## src/rtl/serial_paralelo_pkg.sv

```systemverilog
// Shared constants and state encoding for the serial link (paralelo_serial / serial_paralelo).
package serial_paralelo_pkg;

    localparam logic [7:0]  COMMA_SYM        = 8'hBC;
    localparam int unsigned BC_COUNT_DEFAULT = 4;

    typedef enum logic [1:0] {
        StHunt   = 2'd0,
        StSync   = 2'd1,
        StActive = 2'd2
    } state_e;

endpackage

```

## src/rtl/serial_paralelo_if.sv

```systemverilog
// Serial-in / byte-out signal bundle of the receive deserializer.
interface serial_paralelo_if;

    logic       data_in;
    logic [7:0] data_out;
    logic       valid_out;
    logic       active;

    modport master (
        output data_in,
        input  data_out,
        input  valid_out,
        input  active
    );

    modport slave (
        input  data_in,
        output data_out,
        output valid_out,
        output active
    );

endinterface

```

## src/rtl/serial_paralelo.sv

```systemverilog
// Receive deserializer: comma hunt, BC_COUNT-comma synchronization, MSB-first byte reassembly.
module serial_paralelo
    import serial_paralelo_pkg::*;
#(
    parameter logic [7:0]  COMMA    = COMMA_SYM,
    parameter int unsigned BC_COUNT = BC_COUNT_DEFAULT
) (
    input logic               clk_32f,
    input logic               reset,
    serial_paralelo_if.slave  bus
);

    state_e     state_q, state_d;
    logic [6:0] sr_q;
    logic [2:0] bit_cnt_q, bit_cnt_d;
    logic [3:0] bc_cnt_q, bc_cnt_d;
    logic [7:0] data_q, data_d;
    logic       valid_q, valid_d;

    logic [7:0] cand;
    logic       is_comma;
    logic       boundary;

    assign cand     = {sr_q, bus.data_in};
    assign is_comma = (cand == COMMA);
    assign boundary = (bit_cnt_q == 3'd7);

    always_comb begin
        state_d   = state_q;
        bit_cnt_d = bit_cnt_q + 3'd1;
        bc_cnt_d  = bc_cnt_q;
        data_d    = data_q;
        valid_d   = 1'b0;
        unique case (state_q)
            StHunt: begin
                // Bit-granular search; the comma just seen defines the byte phase.
                bit_cnt_d = '0;
                if (is_comma) begin
                    bc_cnt_d = 4'd1;
                    state_d  = (BC_COUNT == 1) ? StActive : StSync;
                end
            end
            StSync: begin
                if (boundary) begin
                    if (is_comma) begin
                        bc_cnt_d = bc_cnt_q + 4'd1;
                        if (({1'b0, bc_cnt_q} + 5'd1) == 5'(BC_COUNT)) begin
                            state_d = StActive;
                        end
                    end else begin
                        bc_cnt_d = '0;
                        state_d  = StHunt;
                    end
                end
            end
            StActive: begin
                if (boundary && !is_comma) begin
                    data_d  = cand;
                    valid_d = 1'b1;
                end
            end
            default: state_d = StHunt;
        endcase
    end

    always_ff @(posedge clk_32f) begin
        if (!reset) begin
            state_q   <= StHunt;
            sr_q      <= '0;
            bit_cnt_q <= '0;
            bc_cnt_q  <= '0;
            data_q    <= '0;
            valid_q   <= 1'b0;
        end else begin
            state_q   <= state_d;
            sr_q      <= cand[6:0];
            bit_cnt_q <= bit_cnt_d;
            bc_cnt_q  <= bc_cnt_d;
            data_q    <= data_d;
            valid_q   <= valid_d;
        end
    end

    assign bus.data_out  = data_q;
    assign bus.valid_out = valid_q;
    assign bus.active    = (state_q == StActive);

endmodule

```

## src/flat_wrapper.sv

```systemverilog
// flat-port wrapper written by rule: the top's interface ports become plain ports
module serial_paralelo_flat import serial_paralelo_pkg::*;
#(
    parameter logic [7:0]  COMMA    = COMMA_SYM,
    parameter int unsigned BC_COUNT = BC_COUNT_DEFAULT
)
  (clk_32f, reset, bus_data_in, bus_data_out, bus_valid_out, bus_active);
  serial_paralelo_if bus_i ();
  input logic clk_32f;
  input logic reset;
  input wire logic [$bits(bus_i.data_in)-1:0] bus_data_in;
  output wire logic [$bits(bus_i.data_out)-1:0] bus_data_out;
  output wire logic [$bits(bus_i.valid_out)-1:0] bus_valid_out;
  output wire logic [$bits(bus_i.active)-1:0] bus_active;
  assign bus_i.data_in = bus_data_in;
  assign bus_data_out = bus_i.data_out;
  assign bus_valid_out = bus_i.valid_out;
  assign bus_active = bus_i.active;
  serial_paralelo #(.COMMA(COMMA), .BC_COUNT(BC_COUNT)) u_core (.clk_32f(clk_32f), .reset(reset), .bus(bus_i));
endmodule
```

## config.mk

```make
export PLATFORM = asap7
export DESIGN_NAME = serial_paralelo_flat
export DESIGN_NICKNAME = d
export VERILOG_FILES = /design/src/rtl/serial_paralelo_pkg.sv /design/src/rtl/serial_paralelo_if.sv /design/src/rtl/serial_paralelo.sv /design/src/flat_wrapper.sv
export SDC_FILE = /design/constraint.sdc
export NUM_CORES = 1
export LEC_CHECK = 0
export ABC_AREA = 1
export BUFFER_PORTS_ARGS = -buffer_cell BUFx2_ASAP7_75t_R
export CAP_MARGIN = 10
export CORE_AREA = 2.5 2.5 8 10.8
export CORNER = WC
export CTS_CLUSTER_DIAMETER = 40
export DETAILED_ROUTE_END_ITERATION = 10
export DIE_AREA = 0 0 10.5 13.3
export SLEW_MARGIN = 25
export SYNTH_ARGS = -nofsm -noshare
export SYNTH_HDL_FRONTEND = slang
export SYNTH_SLANG_ARGS = --single-unit
```

## constraint.sdc

```tcl
# times in ps, capacitances in fF
create_clock -name clk_32f -period 760 [get_ports clk_32f]
set_input_delay 76 -clock clk_32f [delete_from_list [all_inputs] [get_ports clk_32f]]
set_output_delay 76 -clock clk_32f [all_outputs]
set_load 1 [all_outputs]
```

# ---- Word-level counts from Yosys, hierarchy flattened
# Index checks and enable logic that the tools add are counted.
dict set report word_totals {
  reg_bits 25
  latch_bits 0
  ramBits 0
  rom_bits 0
  in_bits 3
  output_inout_bits 10
  n_memories 0
}
dict set report op_classes {
  n_addsub 3
  n_mul 0
  n_div 0
  order_cmp 0
  n_eq_ne 8
  n_shift 0
  n_mux 10
  n_bitwise 2
  n_reduce_logical 9
}
# op count
set op_table {}
lappend op_table {{2-to-1 mux 4 bit} 3}
lappend op_table {{equality test 8 bit (second input constant)} 1}
lappend op_table {{2-to-1 mux 2 bit} 4}
lappend op_table {{one-hot mux 4 bit (2 select lines)} 1}
lappend op_table {{one-hot mux 2 bit (3 select lines)} 1}
lappend op_table {{adder 4 x 1 -> 5 bit (second input constant)} 1}
lappend op_table {{equality test 5 x 3 -> 1 bit (second input constant)} 1}
lappend op_table {{adder 4 x 1 -> 4 bit (second input constant)} 1}
lappend op_table {{inequality test 2 x 1 -> 1 bit (second input constant)} 2}
lappend op_table {{AND reduction 2 bit} 2}
lappend op_table {{AND reduction 4 bit} 1}
lappend op_table {{adder 3 x 1 -> 3 bit (second input constant)} 1}
lappend op_table {{equality test 3 bit (second input constant)} 1}
lappend op_table {{inequality test 3 bit (second input constant)} 1}
lappend op_table {{AND reduction 3 bit} 1}
lappend op_table {{equality test 2 x 1 -> 1 bit (second input constant)} 1}
lappend op_table {{equality test 2 bit (second input constant)} 1}
lappend op_table {{zero test 2 bit} 1}
lappend op_table {{inverter 1 bit} 2}
lappend op_table {{nonzero test 2 bit} 1}
lappend op_table {{OR reduction 2 bit} 1}
lappend op_table {{logical AND 1 bit} 1}
lappend op_table {{zero test 1 bit} 1}
lappend op_table {{2-to-1 mux 1 bit} 1}

# ---- Depth between registers and ports, before layout
# Gate-level depths: netlist (run 1).
dict set report depth {
  word_depth 6
  depth_mapped 8
}

# ---- Least setup slack after synthesis (run 1)
# No wires, ideal clock.
dict set report synth_timing {
  path_type {register to register}
  start {reg u_core.sr_q[1]}
  end {reg u_core.data_q[6] (netlist: u_core.bus.data_out[6])}
  arrival_ps 327.1
  required_time_ps 731.7
  setup_slack_ps 404.6
  stages_incl_launch_ff 9
  n_path_buf 1
  period_less_slack_ps 355.4
  cell_sequence {DFFHQNx1 > INVx3 > NAND2x2 > NOR2x2 > NAND2x2 > NAND2x2 > BUFx12f > AOI21x1 > OA21x2}
}
dict set report synth_between {
  elab_chain_len 4
}
# element line_no
set synth_rtl {}
lappend synth_rtl {{from (decl)} serial_paralelo.sv:14} ;# logic [6:0] sr_q;
lappend synth_rtl {{from (signal assigned)} serial_paralelo.sv:76} ;# sr_q <= cand[6:0];
lappend synth_rtl {{equality test 8 bit} serial_paralelo.sv:25} ;# assign is_comma = (cand == COMMA);
lappend synth_rtl {{zero test 1 bit} serial_paralelo.sv:57} ;# if (boundary && !is_comma) begin
lappend synth_rtl {{logical AND 1 bit} serial_paralelo.sv:57}
lappend synth_rtl {{AND reduction 2 bit (no source line)} -}
lappend synth_rtl {{to (signal assigned)} serial_paralelo.sv:79} ;# data_q <= data_d;
lappend synth_rtl {{to (decl)} serial_paralelo.sv:17} ;# logic [7:0] data_q, data_d;
# Every way passes these cells.
# A chain may end at the register's enable or synchronous reset.

# ---- Worst setup path in the final report (run 1)
dict set report layout_timing {
  start {reg u_core.state_q[1]}
  end {reg u_core.state_q[0]}
}
dict set report layout_between {
  elab_chain_len 3
}
# element line_no
set layout_rtl {}
lappend layout_rtl {{from (decl)} serial_paralelo.sv:13} ;# state_e state_q, state_d;
lappend layout_rtl {{from (signal assigned)} serial_paralelo.sv:68} ;# state_q <= StHunt;
lappend layout_rtl {{from (signal assigned)} serial_paralelo.sv:75} ;# state_q <= state_d;
lappend layout_rtl {{equality test 2 x 1 -> 1 bit, or another cell as far along} serial_paralelo.sv:34} ;# unique case (state_q)
lappend layout_rtl {{inequality test 3 bit (no source line), or another cell as far along} -}
lappend layout_rtl {{AND reduction 4 bit (no source line)} -}
# Parallel ways exist; a longest one is shown, timed or not.

==> key figures, run 1 <==
CTS
  – Clock buffers created by TritonCTS: 3
  – Number of setup buffers added after CTS: 0
  – H-tree levels: 1
  – Hold Buf Count CTS: 0
  – Deepest clock path buffer count: 2
  – Clock insertion delay at the later pin of the skew report: 76 ps
  – Post-CTS resize count: 0
  – TritonCTS clock tree: built
  – CTS Sinks: 25
  – Clock root buffer: BUFx2_ASAP7_75t_R
  – Worst-path clk slew: between 60 and 70 ps

Yosys
  – Main combinational cell family by area after synthesis: simple AND/OR/NAND/NOR gates
  – Number of warning messages in the yosys log: 1
  – Largest area contributor in the synthesized netlist: DFFHQNx1_ASAP7_75t_R
  – Mean instance size in the synthesized netlist: approximately 0.13 um2
  – Fraction of the mapped netlist area in adder cells: 0%
  – Area share of the largest cell type after synthesis: about two fifths
  – Distinct cell type count of the synthesized netlist: 19
  – Area fraction in compound gates after synthesis: between 20% and 30%
  – Synthesized-area fraction occupied by and/or/nand/nor cells: between 20 and 30%
  – Post-synthesis sequential element count: 25
  – Post-synthesis instance total: 149
  – Proportion of synthesized chip area in sequential cells: a little under two fifths
  – Synth area leaders: DFFHQNx1_ASAP7_75t_R (38%), NOR2x1_ASAP7_75t_R (11%), AOI21x1_ASAP7_75t_R (9.8%), OAI21x1_ASAP7_75t_R (6.1%), INVx1_ASAP7_75t_R (5.3%)
  – Synthesized-area fraction occupied by xor and xnor cells: approximately 2.5%
  – Area of the mapped netlist: approximately 19 um2
  – Synthesized net count: ~150

Final layout
  – Synth-to-Final Area Change: 14.44%
  – Fillcell total: ~240
  – Share of post-route cells with drive strength above 1: about 29%
  – Number of antenna cells inserted: 0
  – Net count reported at finish: about 170

STA
  – Max-Slew Margin vs Limit: between 40% and 50%
  – Share of the cycle needed by the critical path after routing: a little under 50%
  – Setup TNS Final: 0 ps
  – Setup Skew: around 7.9 ps
  – Number of failing setup endpoints in the final timing report: 0
  – Unrepaired setup endpoints after global routing: false
  – Clock period minus worst slack: 367.7 ps
  – Fin. max-slew vios: 0
  – Highest clock rate: around 2700 MHz
  – Transition time at the pin with the least slew margin: approximately 190 ps
  – Fin. Hold Viols: 0

Drt
  – Drt initial violations: 2
  – WL final: approximately 280 um
  – Residual DRC count: 0
  – Initial DRT Pass Iterations: 2
  – Vias per std cell: roughly 4.8
  – Antenna-violating nets left: 0
  – Routed length per placed instance: approximately 1.3 um
  – Vias after detailed routing: between 1,000 and 1,500

Floorplanning
  – Number of placement rows: 30
  – Initial standard-cell utilization of the core: 43.20%
  – Die Area: around 140 um2
  – Die H: 13.30 um
  – Core area: ~44 um2
  – Num ports: 13
  – Die X: ~11 um

Power and ir drop
  – Power per Cell Area: 2830 nW/um2
  – Final total power: roughly 60 uW
  – VDD IR-drop max: between 2000 and 2500 uV
  – Leak pwr: roughly 0.28 uW

Global route
  – Most congested layer reported by global routing: M3
  – Global-route wire length before repair: roughly 500 um
  – Via count of the first global-routing pass: 1,108
  – Overflow left after global routing: 0
  – Overall global routing resource usage: between 2 and 3%
  – M4 Usage GRT: less than 1%
  – GRT M3 Usage: under 10%
  – Pin count of the biggest net entering global routing: 21
  – GR Util M2: ~5.4%

Setup path
  – Setup Crit Path Kind: reg -> reg
  – Critical path startpoint category: register
  – Endpoint required time on the critical path: between 800 and 900 ps
  – CP Max Fanout: 4
  – Crit path DAT: 429 ps
  – Nature of the critical path endpoint: register

Placement
  – Number of buffers added on ports: 12
  – Detail Placement HPWL: 235.4 um
  – Routability cong.: approximately 0.46

Flow run
  – Number of max-capacitance violations reported: 0

Outcome
  – Status: finished clean

Worst hold path
  – Classification of the worst-slack hold path: in -> reg
## cells in the final DEF, fill, tap and decap left out, drive strengths merged, types with 2 or more instances in the layout
cell type  instances
INV               32
DFFHQN            25
NOR2              25
BUF               17
AOI21             16
NAND2             16
OAI21             10
OA21               8
AND2               4
NAND3              3
NOR3               2
XOR2               2
AND3               2
## per-layer routing
| metal | wire, um | up-vias |
|---|---|---|
| M7 | 0 | - |
| M2 | 114 | 552 |
| M3 | 150 | 22 |
| M4 | 8 | 9 |
| M1 | - | 480 |
| M5 | 10 | 2 |
| M6 | 0 | 0 |
## worst paths after layout
| check | from | to | slack [ps] | cells after the start |
|---|---|---|---|---|
| max | u_core.state_q[1] | u_core.state_q[0] | 392 | 8 |
| min | reset | u_core.state_q[1] | 27 | 3 |
| max reg2reg | u_core.state_q[1] | u_core.state_q[0] | 392 | 8 |
| min reg2reg | u_core.sr_q[1] | u_core.sr_q[2] | 90 | 1 |
## flip-flops by register name, indices dropped and copies added, names as in the netlist
signal                count
u_core.bus.valid_out      1
u_core.bit_cnt_q          3
u_core.sr_q               7
u_core.bc_cnt_q           4
u_core.state_q            2
u_core.bus.data_out       8
## per-stage QoR
stage / hold WS [ps] / cell area, um2 / utilization (%) / std cells / setup slack [ps]
6_report: 27.00 / 21.84 / 49.44 / 223 / 392.3
4_1_cts: 25.90 / 21.84 / 49.44 / 223 / 388.3
3_3_place_gp: 93.17 / 21.18 / 47.95 / 219 / 400.5
2_1_floorplan: 79.90 / 19.09 / - / 149 / 404.6
3_5_place_dp: 93.48 / 21.18 / 47.95 / 219 / 394.7
5_1_grt: 21.64 / 21.84 / 49.44 / 223 / 370.9
## critical path, cell delays in order (launching register included)
cell                  delay (ps)
DFFHQNx1_ASAP7_75t_R         118
INVx2_ASAP7_75t_R             32
NOR2x1_ASAP7_75t_R            50
INVx2_ASAP7_75t_R             30
OAI21x1_ASAP7_75t_R           32
INVx1_ASAP7_75t_R             23
OAI21x1_ASAP7_75t_R           19
NOR2x1_ASAP7_75t_R            27
AOI21x1_ASAP7_75t_R           20
## layout make-up
class	instances	area [um2]	area share, %
repair buffers	13	0.9477	4.339
multi-input cells	89	9.652	44.19
clock buffers	4	0.6561	3.004
inverters	32	1.545	7.076
well taps	60	1.750	8.011
flip-flops and latches	25	7.290	33.38
## report_power, final
group	internal [uW]	leakage [uW]	switching [uW]
registers	31.4	0.0635	0.806
clock network	13.5	0.0127	9.73
logic	1.99	0.199	4.12
## cells by family (layout without fill, tap and decap cells)
| family | Yosys count | after routing |
|---|---|---|
| buffers and inverters | 35 | 49 |
| xor gates and xnor gates | 3 | 3 |
| and+or+nand+nor | 52 | 52 |
| AOI/OAI and AO/OA | 34 | 34 |
| DFF | 25 | 25 |
## cell usage after synthesis (all sizes together)
| cell type | n |
|---|---|
| INV | 32 |
| DFFHQN | 25 |
| NOR2 | 25 |
| AOI21 | 16 |
| NAND2 | 16 |
| OAI21 | 10 |
| OA21 | 8 |
| AND2 | 4 |
| BUF | 3 |
| NAND3 | 3 |
| AND3 | 2 |
| NOR3 | 2 |
| XOR2 | 2 |
| XNOR2 | 1 |
(Power assumes the default switching activity.)
==> run 2, diff against run 1 <==
--- a/config.mk
+++ b/config.mk
@@ -5,14 +5,14 @@
 export SDC_FILE = /design/constraint.sdc
 export NUM_CORES = 1
 export LEC_CHECK = 0
-export ABC_AREA = 1
+export ABC_AREA = 0
 export BUFFER_PORTS_ARGS = -buffer_cell BUFx2_ASAP7_75t_R
 export CAP_MARGIN = 10
-export CORE_AREA = 2.5 2.5 8 10.8
+export CORE_AREA = 2.5 2.5 7.6 10.2
 export CORNER = WC
 export CTS_CLUSTER_DIAMETER = 40
 export DETAILED_ROUTE_END_ITERATION = 10
-export DIE_AREA = 0 0 10.5 13.3
+export DIE_AREA = 0 0 10.1 12.7
 export SLEW_MARGIN = 25
 export SYNTH_ARGS = -nofsm -noshare
 export SYNTH_HDL_FRONTEND = slang
==> constraint.sdc (replaced) <==
# times in ps, capacitances in fF
create_clock -name clk_32f -period 370 [get_ports clk_32f]
set_input_delay 37 -clock clk_32f [delete_from_list [all_inputs] [get_ports clk_32f]]
set_output_delay 37 -clock clk_32f [all_outputs]
set_load 1 [all_outputs]
==> key figures, run 2 <==
Worst hold path
  – Classification of the worst-slack hold path: in -> reg
  – Start point of the worst hold path: bus_data_in

Setup path
  – Worst-path cell chain: INVx2 > BUFx2 > AND2x2 > BUFx2
  – Slowest-stage cell, CP: DFFHQNx1_ASAP7_75t_R
  – Critical path startpoint category: register
  – Crit path DAT: slightly above 300 ps
  – Nature of the critical path endpoint: output pin
  – Biggest cell delay along the critical path: ~110 ps
  – Cell mode on critical path: BUFx2_ASAP7_75t_R
  – Crit path from: u_core.state_q[1]
  – Worst reg2reg startpoint: u_core.sr_q[0]
  – Setup Crit Path Kind: reg -> out
  – Buffers and inverters on the worst path: 3
  – Endpoint required time on the critical path: roughly 330 ps
  – Crit-path leading delay family: flip-flops
  – CP Max Fanout: 4

Global route
  – Overall global routing resource usage: roughly 2.5%
  – Pin count of the biggest net entering global routing: 21
  – Global-route wire length before repair: 415 um
  – Via count of the first global-routing pass: about 950
  – Overflow left after global routing: 0

STA
  – Number of failing setup endpoints in the final timing report: 0
  – Fin. max-slew vios: 0
  – Setup TNS Final: 0 ps
  – Transition time at the pin with the least slew margin: 90.95 ps
  – Share of the cycle needed by the critical path after routing: between 90% and 100%
  – Clock period minus worst slack: about 350 ps
  – Highest clock rate: about 2900 MHz
  – Max-Slew Margin vs Limit: a little over 70%
  – Unrepaired setup endpoints after global routing: false
  – Setup Skew: approximately 6.6 ps
  – Fin. Hold Viols: 0

CTS
  – Clock insertion delay at the later pin of the skew report: ~73 ps
  – TritonCTS clock tree: built
  – Deepest clock path buffer count: 2
  – CTS Sinks: 25
  – Number of setup buffers added after CTS: 0
  – Clock buffers created by TritonCTS: 3
  – Worst-path clk slew: about 62 ps
  – Clock root buffer: BUFx2_ASAP7_75t_R
  – H-tree levels: 1

Final layout
  – Share of post-route cells with drive strength above 1: a little over two fifths
  – Highest-count cells in the layout ignoring fill and taps: DFFHQNx1_ASAP7_75t_R (25), BUFx2_ASAP7_75t_R (23), INVx1_ASAP7_75t_R (22), AND2x2_ASAP7_75t_R (13), OA211x2_ASAP7_75t_R (10)
  – Commonest non-fill, non-tap cell in the layout: DFFHQNx1_ASAP7_75t_R
  – Net count reported at finish: 143
  – Max FFs per register: 8
  – Number of antenna cells inserted: 0
  – Synth-to-Final Area Change: 13.56%
  – Number of standard cells in the layout, taps in and fillers out: roughly 190

Yosys
  – Mean instance size in the synthesized netlist: approximately 0.13 um2
  – Synthesized net count: 132
  – Distinct cell type count of the synthesized netlist: 21
  – Post-synthesis instance total: 129
  – Number of warning messages in the yosys log: 1
  – Area of the mapped netlist: between 15 and 20 um2
  – Synth area leaders: DFFHQNx1_ASAP7_75t_R (45%), OA211x2_ASAP7_75t_R (7.2%), AND2x2_ASAP7_75t_R (7.0%), INVx1_ASAP7_75t_R (6.2%), BUFx2_ASAP7_75t_R (4.9%)
  – Post-synth ARST share: 0%
  – Largest area contributor in the synthesized netlist: DFFHQNx1_ASAP7_75t_R
  – Post-synthesis sequential element count: 25
  – Proportion of synthesized chip area in sequential cells: 44.88%
  – Most used flip-flop cell after synthesis: DFFHQNx1_ASAP7_75t_R
  – Most repeated cell in the gate-level netlist after synthesis: DFFHQNx1_ASAP7_75t_R
  – Most common library cells after synthesis: DFFHQNx1_ASAP7_75t_R (25), INVx1_ASAP7_75t_R (23), AND2x2_ASAP7_75t_R (13), BUFx2_ASAP7_75t_R (11), OA211x2_ASAP7_75t_R (10)
  – Area share of the largest cell type after synthesis: between 40% and 50%

Floorplanning
  – Core area: about 37 um2
  – Num ports: 13
  – Number of placement rows: 27
  – Die X: between 10 and 15 um
  – Die H: ~13 um
  – Die Area: between 100 and 150 um2
  – Initial standard-cell utilization of the core: around 44%

Outcome
  – Status: finished clean

Drt
  – Detail Route M4 WL: between 10 and 15 um
  – Residual DRC count: 0
  – Vias per std cell: about 5.0
  – Antenna-violating nets left: 0
  – Drt initial violations: 20
  – Length of routed wiring on M2: 100 um
  – Initial DRT Pass Iterations: 2
  – Vias after detailed routing: 963
  – WL final: approximately 250 um
  – Routed wire length on M3: 127 um
  – Routed length per placed instance: approximately 1.3 um

Placement
  – Routability cong.: about 0.5
  – Detail Placement HPWL: 193.5 um
  – Cell count after placement: 187
  – Number of buffers added on ports: 12

Power and ir drop
  – VDD IR-drop max: ~2000 uV
  – Power per Cell Area: approximately 5000 nW/um2
  – Leak pwr: around 0.25 uW

Flow run
  – Number of max-capacitance violations reported: 0
run 2: changes by cell type after synthesis, moves of 4 or more:
cell                 previous run  this run
INVx2_ASAP7_75t_R               8         1
OR3x1_ASAP7_75t_R               0         4
OA211x2_ASAP7_75t_R             0        10
NOR2x1_ASAP7_75t_R             23         5
BUFx2_ASAP7_75t_R               1        11
NAND2x2_ASAP7_75t_R             5         0
AOI21x1_ASAP7_75t_R            16         0
OAI21x1_ASAP7_75t_R            10         2
AND2x2_ASAP7_75t_R              4        13
run 2: worst register-to-register path, stage by stage (launching register included):
cell and delay, ps:
DFFHQNx1_ASAP7_75t_R 87, INVx1_ASAP7_75t_R 21, OR4x2_ASAP7_75t_R 79, NOR3x1_ASAP7_75t_R 45, AND4x1_ASAP7_75t_R 54, AO221x1_ASAP7_75t_R 32
run 2: power by group:
group,internal (uW),switching [uW]
Clock,8.60,17.9
Sequential,62.9,0.166
Combinational,1.06,1.34
run 2: layer usage:
layer,up-vias,GRT usage [%],share of wire (%)
M7,-,0,0
M6,0,0,0
M5,0,1.084,3.6
M4,11,0.9551,4.8
M3,30,5.159,51
M2,495,5.018,40
M1,427,-,-
run 2: final cells by class:
type                    instances  area [um2]
flip-flops and latches         25       7.290
repair buffers                 20       1.531
multi-input cells              66       6.678
inverters                      24       1.079
fillers                       215       18.17
well taps                      54       1.575
clock buffers                   4      0.2916
run 2: timing repair:
| action | CTS | global route |
|---|---|---|
| setup endpoints to repair | 0 | 1 |
| resized for setup | 0 | 1 |
| hold buffers | 2 | 0 |
| endpoints found under the hold margin | 2 | 0 |
run 2: stage by stage:
step	instance area, um2	power, uW	utilization (%)	hold WS [ps]	worst slack (ps)
floorplan	16.34	67.74	-	47.93	-24.56
global placement	17.99	68.17	49.14	79.85	41.15
detailed placement	17.99	68.13	49.14	79.19	37.84
CTS	18.43	93.26	50.34	12.56	7.425
global route	18.44	95.17	50.38	9.296	4.942
finish	18.44	92.21	50.38	15.03	21.32
run 2: kinds of logic (layout without fill, tap and decap cells):
kind of cell              count (synthesis)  in the layout  share of synthesized area [%]
buffers and inverters                    38             48                          14.00
DFF                                      25             25                          44.88
xor gates and xnor gates                  1              1                         0.9874
AOI/OAI and AO/OA                        24             24                          16.43
and+or+nand+nor                          41             41                          23.70
run 2: final timing paths:
| kind | to | slack [ps] | depth (start not counted) |
|---|---|---|---|
| hold reg to reg | u_core.sr_q[6] | 91 | 2 |
| setup reg to reg | u_core.bc_cnt_q[3] | 33 | 5 |
| setup / recovery | bus_active | 21 | 4 |
| hold / removal | u_core.sr_q[0] | 15 | 3 |
==> run 3, diff against run 2 <==
--- a/config.mk
+++ b/config.mk
@@ -13,6 +13,7 @@
 export CTS_CLUSTER_DIAMETER = 40
 export DETAILED_ROUTE_END_ITERATION = 10
 export DIE_AREA = 0 0 10.1 12.7
+export REMOVE_ABC_BUFFERS = 1
 export SLEW_MARGIN = 25
 export SYNTH_ARGS = -nofsm -noshare
 export SYNTH_HDL_FRONTEND = slang
==> key figures, run 3 (synthesized netlist as in run 2, its figures left out) <==
Placement
  – Routability cong.: 0.4676
  – Cell count after placement: approximately 190
  – Number of buffers added on ports: 12
  – Detail Placement HPWL: around 190 um

Floorplanning
  – Initial standard-cell utilization of the core: 44.36%
  – Die H: 12.70 um
  – Die Area: ~130 um2
  – Die X: 10.10 um
  – Num ports: 13
  – Number of placement rows: 27
  – Core area: between 30 and 40 um2

Final layout
  – Highest-count cells in the layout ignoring fill and taps: DFFHQNx1_ASAP7_75t_R (25), INVx1_ASAP7_75t_R (23), BUFx2_ASAP7_75t_R (23), AND2x2_ASAP7_75t_R (13), OA211x2_ASAP7_75t_R (10)
  – Number of standard cells in the layout, taps in and fillers out: 194
  – Max FFs per register: 8
  – Synth-to-Final Area Change: 14.54%
  – Commonest non-fill, non-tap cell in the layout: DFFHQNx1_ASAP7_75t_R
  – Net count reported at finish: roughly 140
  – Share of post-route cells with drive strength above 1: 42.14%
  – Number of antenna cells inserted: 0

Setup path
  – Crit path DAT: roughly 320 ps
  – Nature of the critical path endpoint: output pin
  – Endpoint required time on the critical path: ~330 ps
  – CP Max Fanout: 5
  – Critical path startpoint category: register
  – Setup Crit Path Kind: reg -> out

Global route
  – Overall global routing resource usage: about 2.4%
  – Pin count of the biggest net entering global routing: 21
  – Via count of the first global-routing pass: ~1,000
  – Global-route wire length before repair: approximately 400 um
  – Overflow left after global routing: 0

STA
  – Hold WS: 14.20 ps
  – Number of failing setup endpoints in the final timing report: 0
  – Share of the cycle needed by the critical path after routing: approximately 95%
  – Max-Slew Margin vs Limit: a little under three quarters
  – Fin. Hold Viols: 0
  – Transition time at the pin with the least slew margin: 91.68 ps
  – Setup Skew: about 8 ps
  – Unrepaired setup endpoints after global routing: false
  – Fin. max-slew vios: 0
  – Clock period minus worst slack: approximately 350 ps
  – Setup TNS Final: 0 ps
  – Highest clock rate: approximately 2800 MHz

CTS
  – Clock buffers created by TritonCTS: 3
  – CTS Sinks: 25
  – Clock root buffer: BUFx2_ASAP7_75t_R
  – Post-CTS resize count: 0
  – Number of setup buffers added after CTS: 0
  – Worst-path clk slew: ~66 ps
  – Deepest clock path buffer count: 2
  – H-tree levels: 1
  – TritonCTS clock tree: built
  – Clock insertion delay at the later pin of the skew report: approximately 75 ps

Drt
  – WL final: 244 um
  – Initial DRT Pass Iterations: 4
  – Antenna-violating nets left: 0
  – Routed length per placed instance: between 1 and 1.5 um
  – Vias per std cell: around 5.0
  – Vias after detailed routing: 975
  – Residual DRC count: 0
  – Drt initial violations: 27

Outcome
  – Status: finished clean

Power and ir drop
  – Leak pwr: ~0.25 uW
  – VDD IR-drop max: between 2000 and 3000 uV
  – Power per Cell Area: approximately 5400 nW/um2
  – Final total power: about 100 uW

Flow run
  – Number of max-capacitance violations reported: 0

Worst hold path
  – Classification of the worst-slack hold path: in -> reg
## run 3: cell count changes in the layout (fill, tap and decap cells not counted), sizes merged
cell | before | now
BUF | 24 | 25
## run 3: worst max-delay path, cell delays in order, from the launching register on
cell and delay [ps]:
DFFHQNx1_ASAP7_75t_R 104, INVx1_ASAP7_75t_R 31, BUFx2_ASAP7_75t_R 43, AND2x2_ASAP7_75t_R 35
BUFx2_ASAP7_75t_R 28
## run 3: worst paths after layout
check,startpoint,to,slack [ps],cells past startpoint
setup / recovery,u_core.state_q[1],bus_active,18,4
hold / removal,bus_data_in,u_core.sr_q[0],14,3
setup reg to reg,u_core.sr_q[5],u_core.bus.data_out[2],22,6
hold reg to reg,u_core.sr_q[0],u_core.sr_q[1],92,2
## run 3: power by group
| group | internal, uW | switching [uW] | leakage, uW | total, uW |
|---|---|---|---|---|
| Sequential | 62.9 | 0.174 | 0.0633 | 63.1 |
| Clock | 15.5 | 18.5 | 0.00707 | 34.0 |
| Combinational | 1.06 | 1.35 | 0.181 | 2.59 |
| Total | 79.4 | 20.0 | 0.251 | 99.7 |
## run 3: layout make-up
| cell class | instances | area [um2] |
|---|---|---|
| clock buffer | 4 | 0.4228 |
| sequential | 25 | 7.290 |
| tap | 54 | 1.575 |
| fill | 199 | 18.01 |
| inverter | 24 | 1.064 |
| timing repair buffer | 21 | 1.575 |
| multi-input combinational | 66 | 6.678 |
## run 3: timing repair
item / CTS / global route
hold buffers: 2 / 0
setup endpoints to repair: 0 / 0
hold endpoints to repair: 2 / 0
## run 3: stage by stage
| step | utilization (%) | setup WS [ps] | area [um2] |
|---|---|---|---|
| 2_1_floorplan | - | 0.2257 | 15.03 |
| 3_3_place_gp | 49.26 | 37.96 | 18.04 |
| 3_5_place_dp | 49.26 | 33.11 | 18.04 |
| 4_1_cts | 50.82 | 16.68 | 18.60 |
| 5_1_grt | 50.82 | 6.043 | 18.60 |
| 6_report | 50.82 | 17.76 | 18.60 |
## run 3: per-layer routing
metal | GRT usage [%] | vias up | routed length, um
M1 | - | 429 | -
M2 | 4.467 | 502 | 94
M3 | 5.021 | 33 | 131
M4 | 1.178 | 11 | 14
M5 | 0.9291 | 0 | 4
M6 | 0 | 0 | 0
M7 | 0 | - | 0
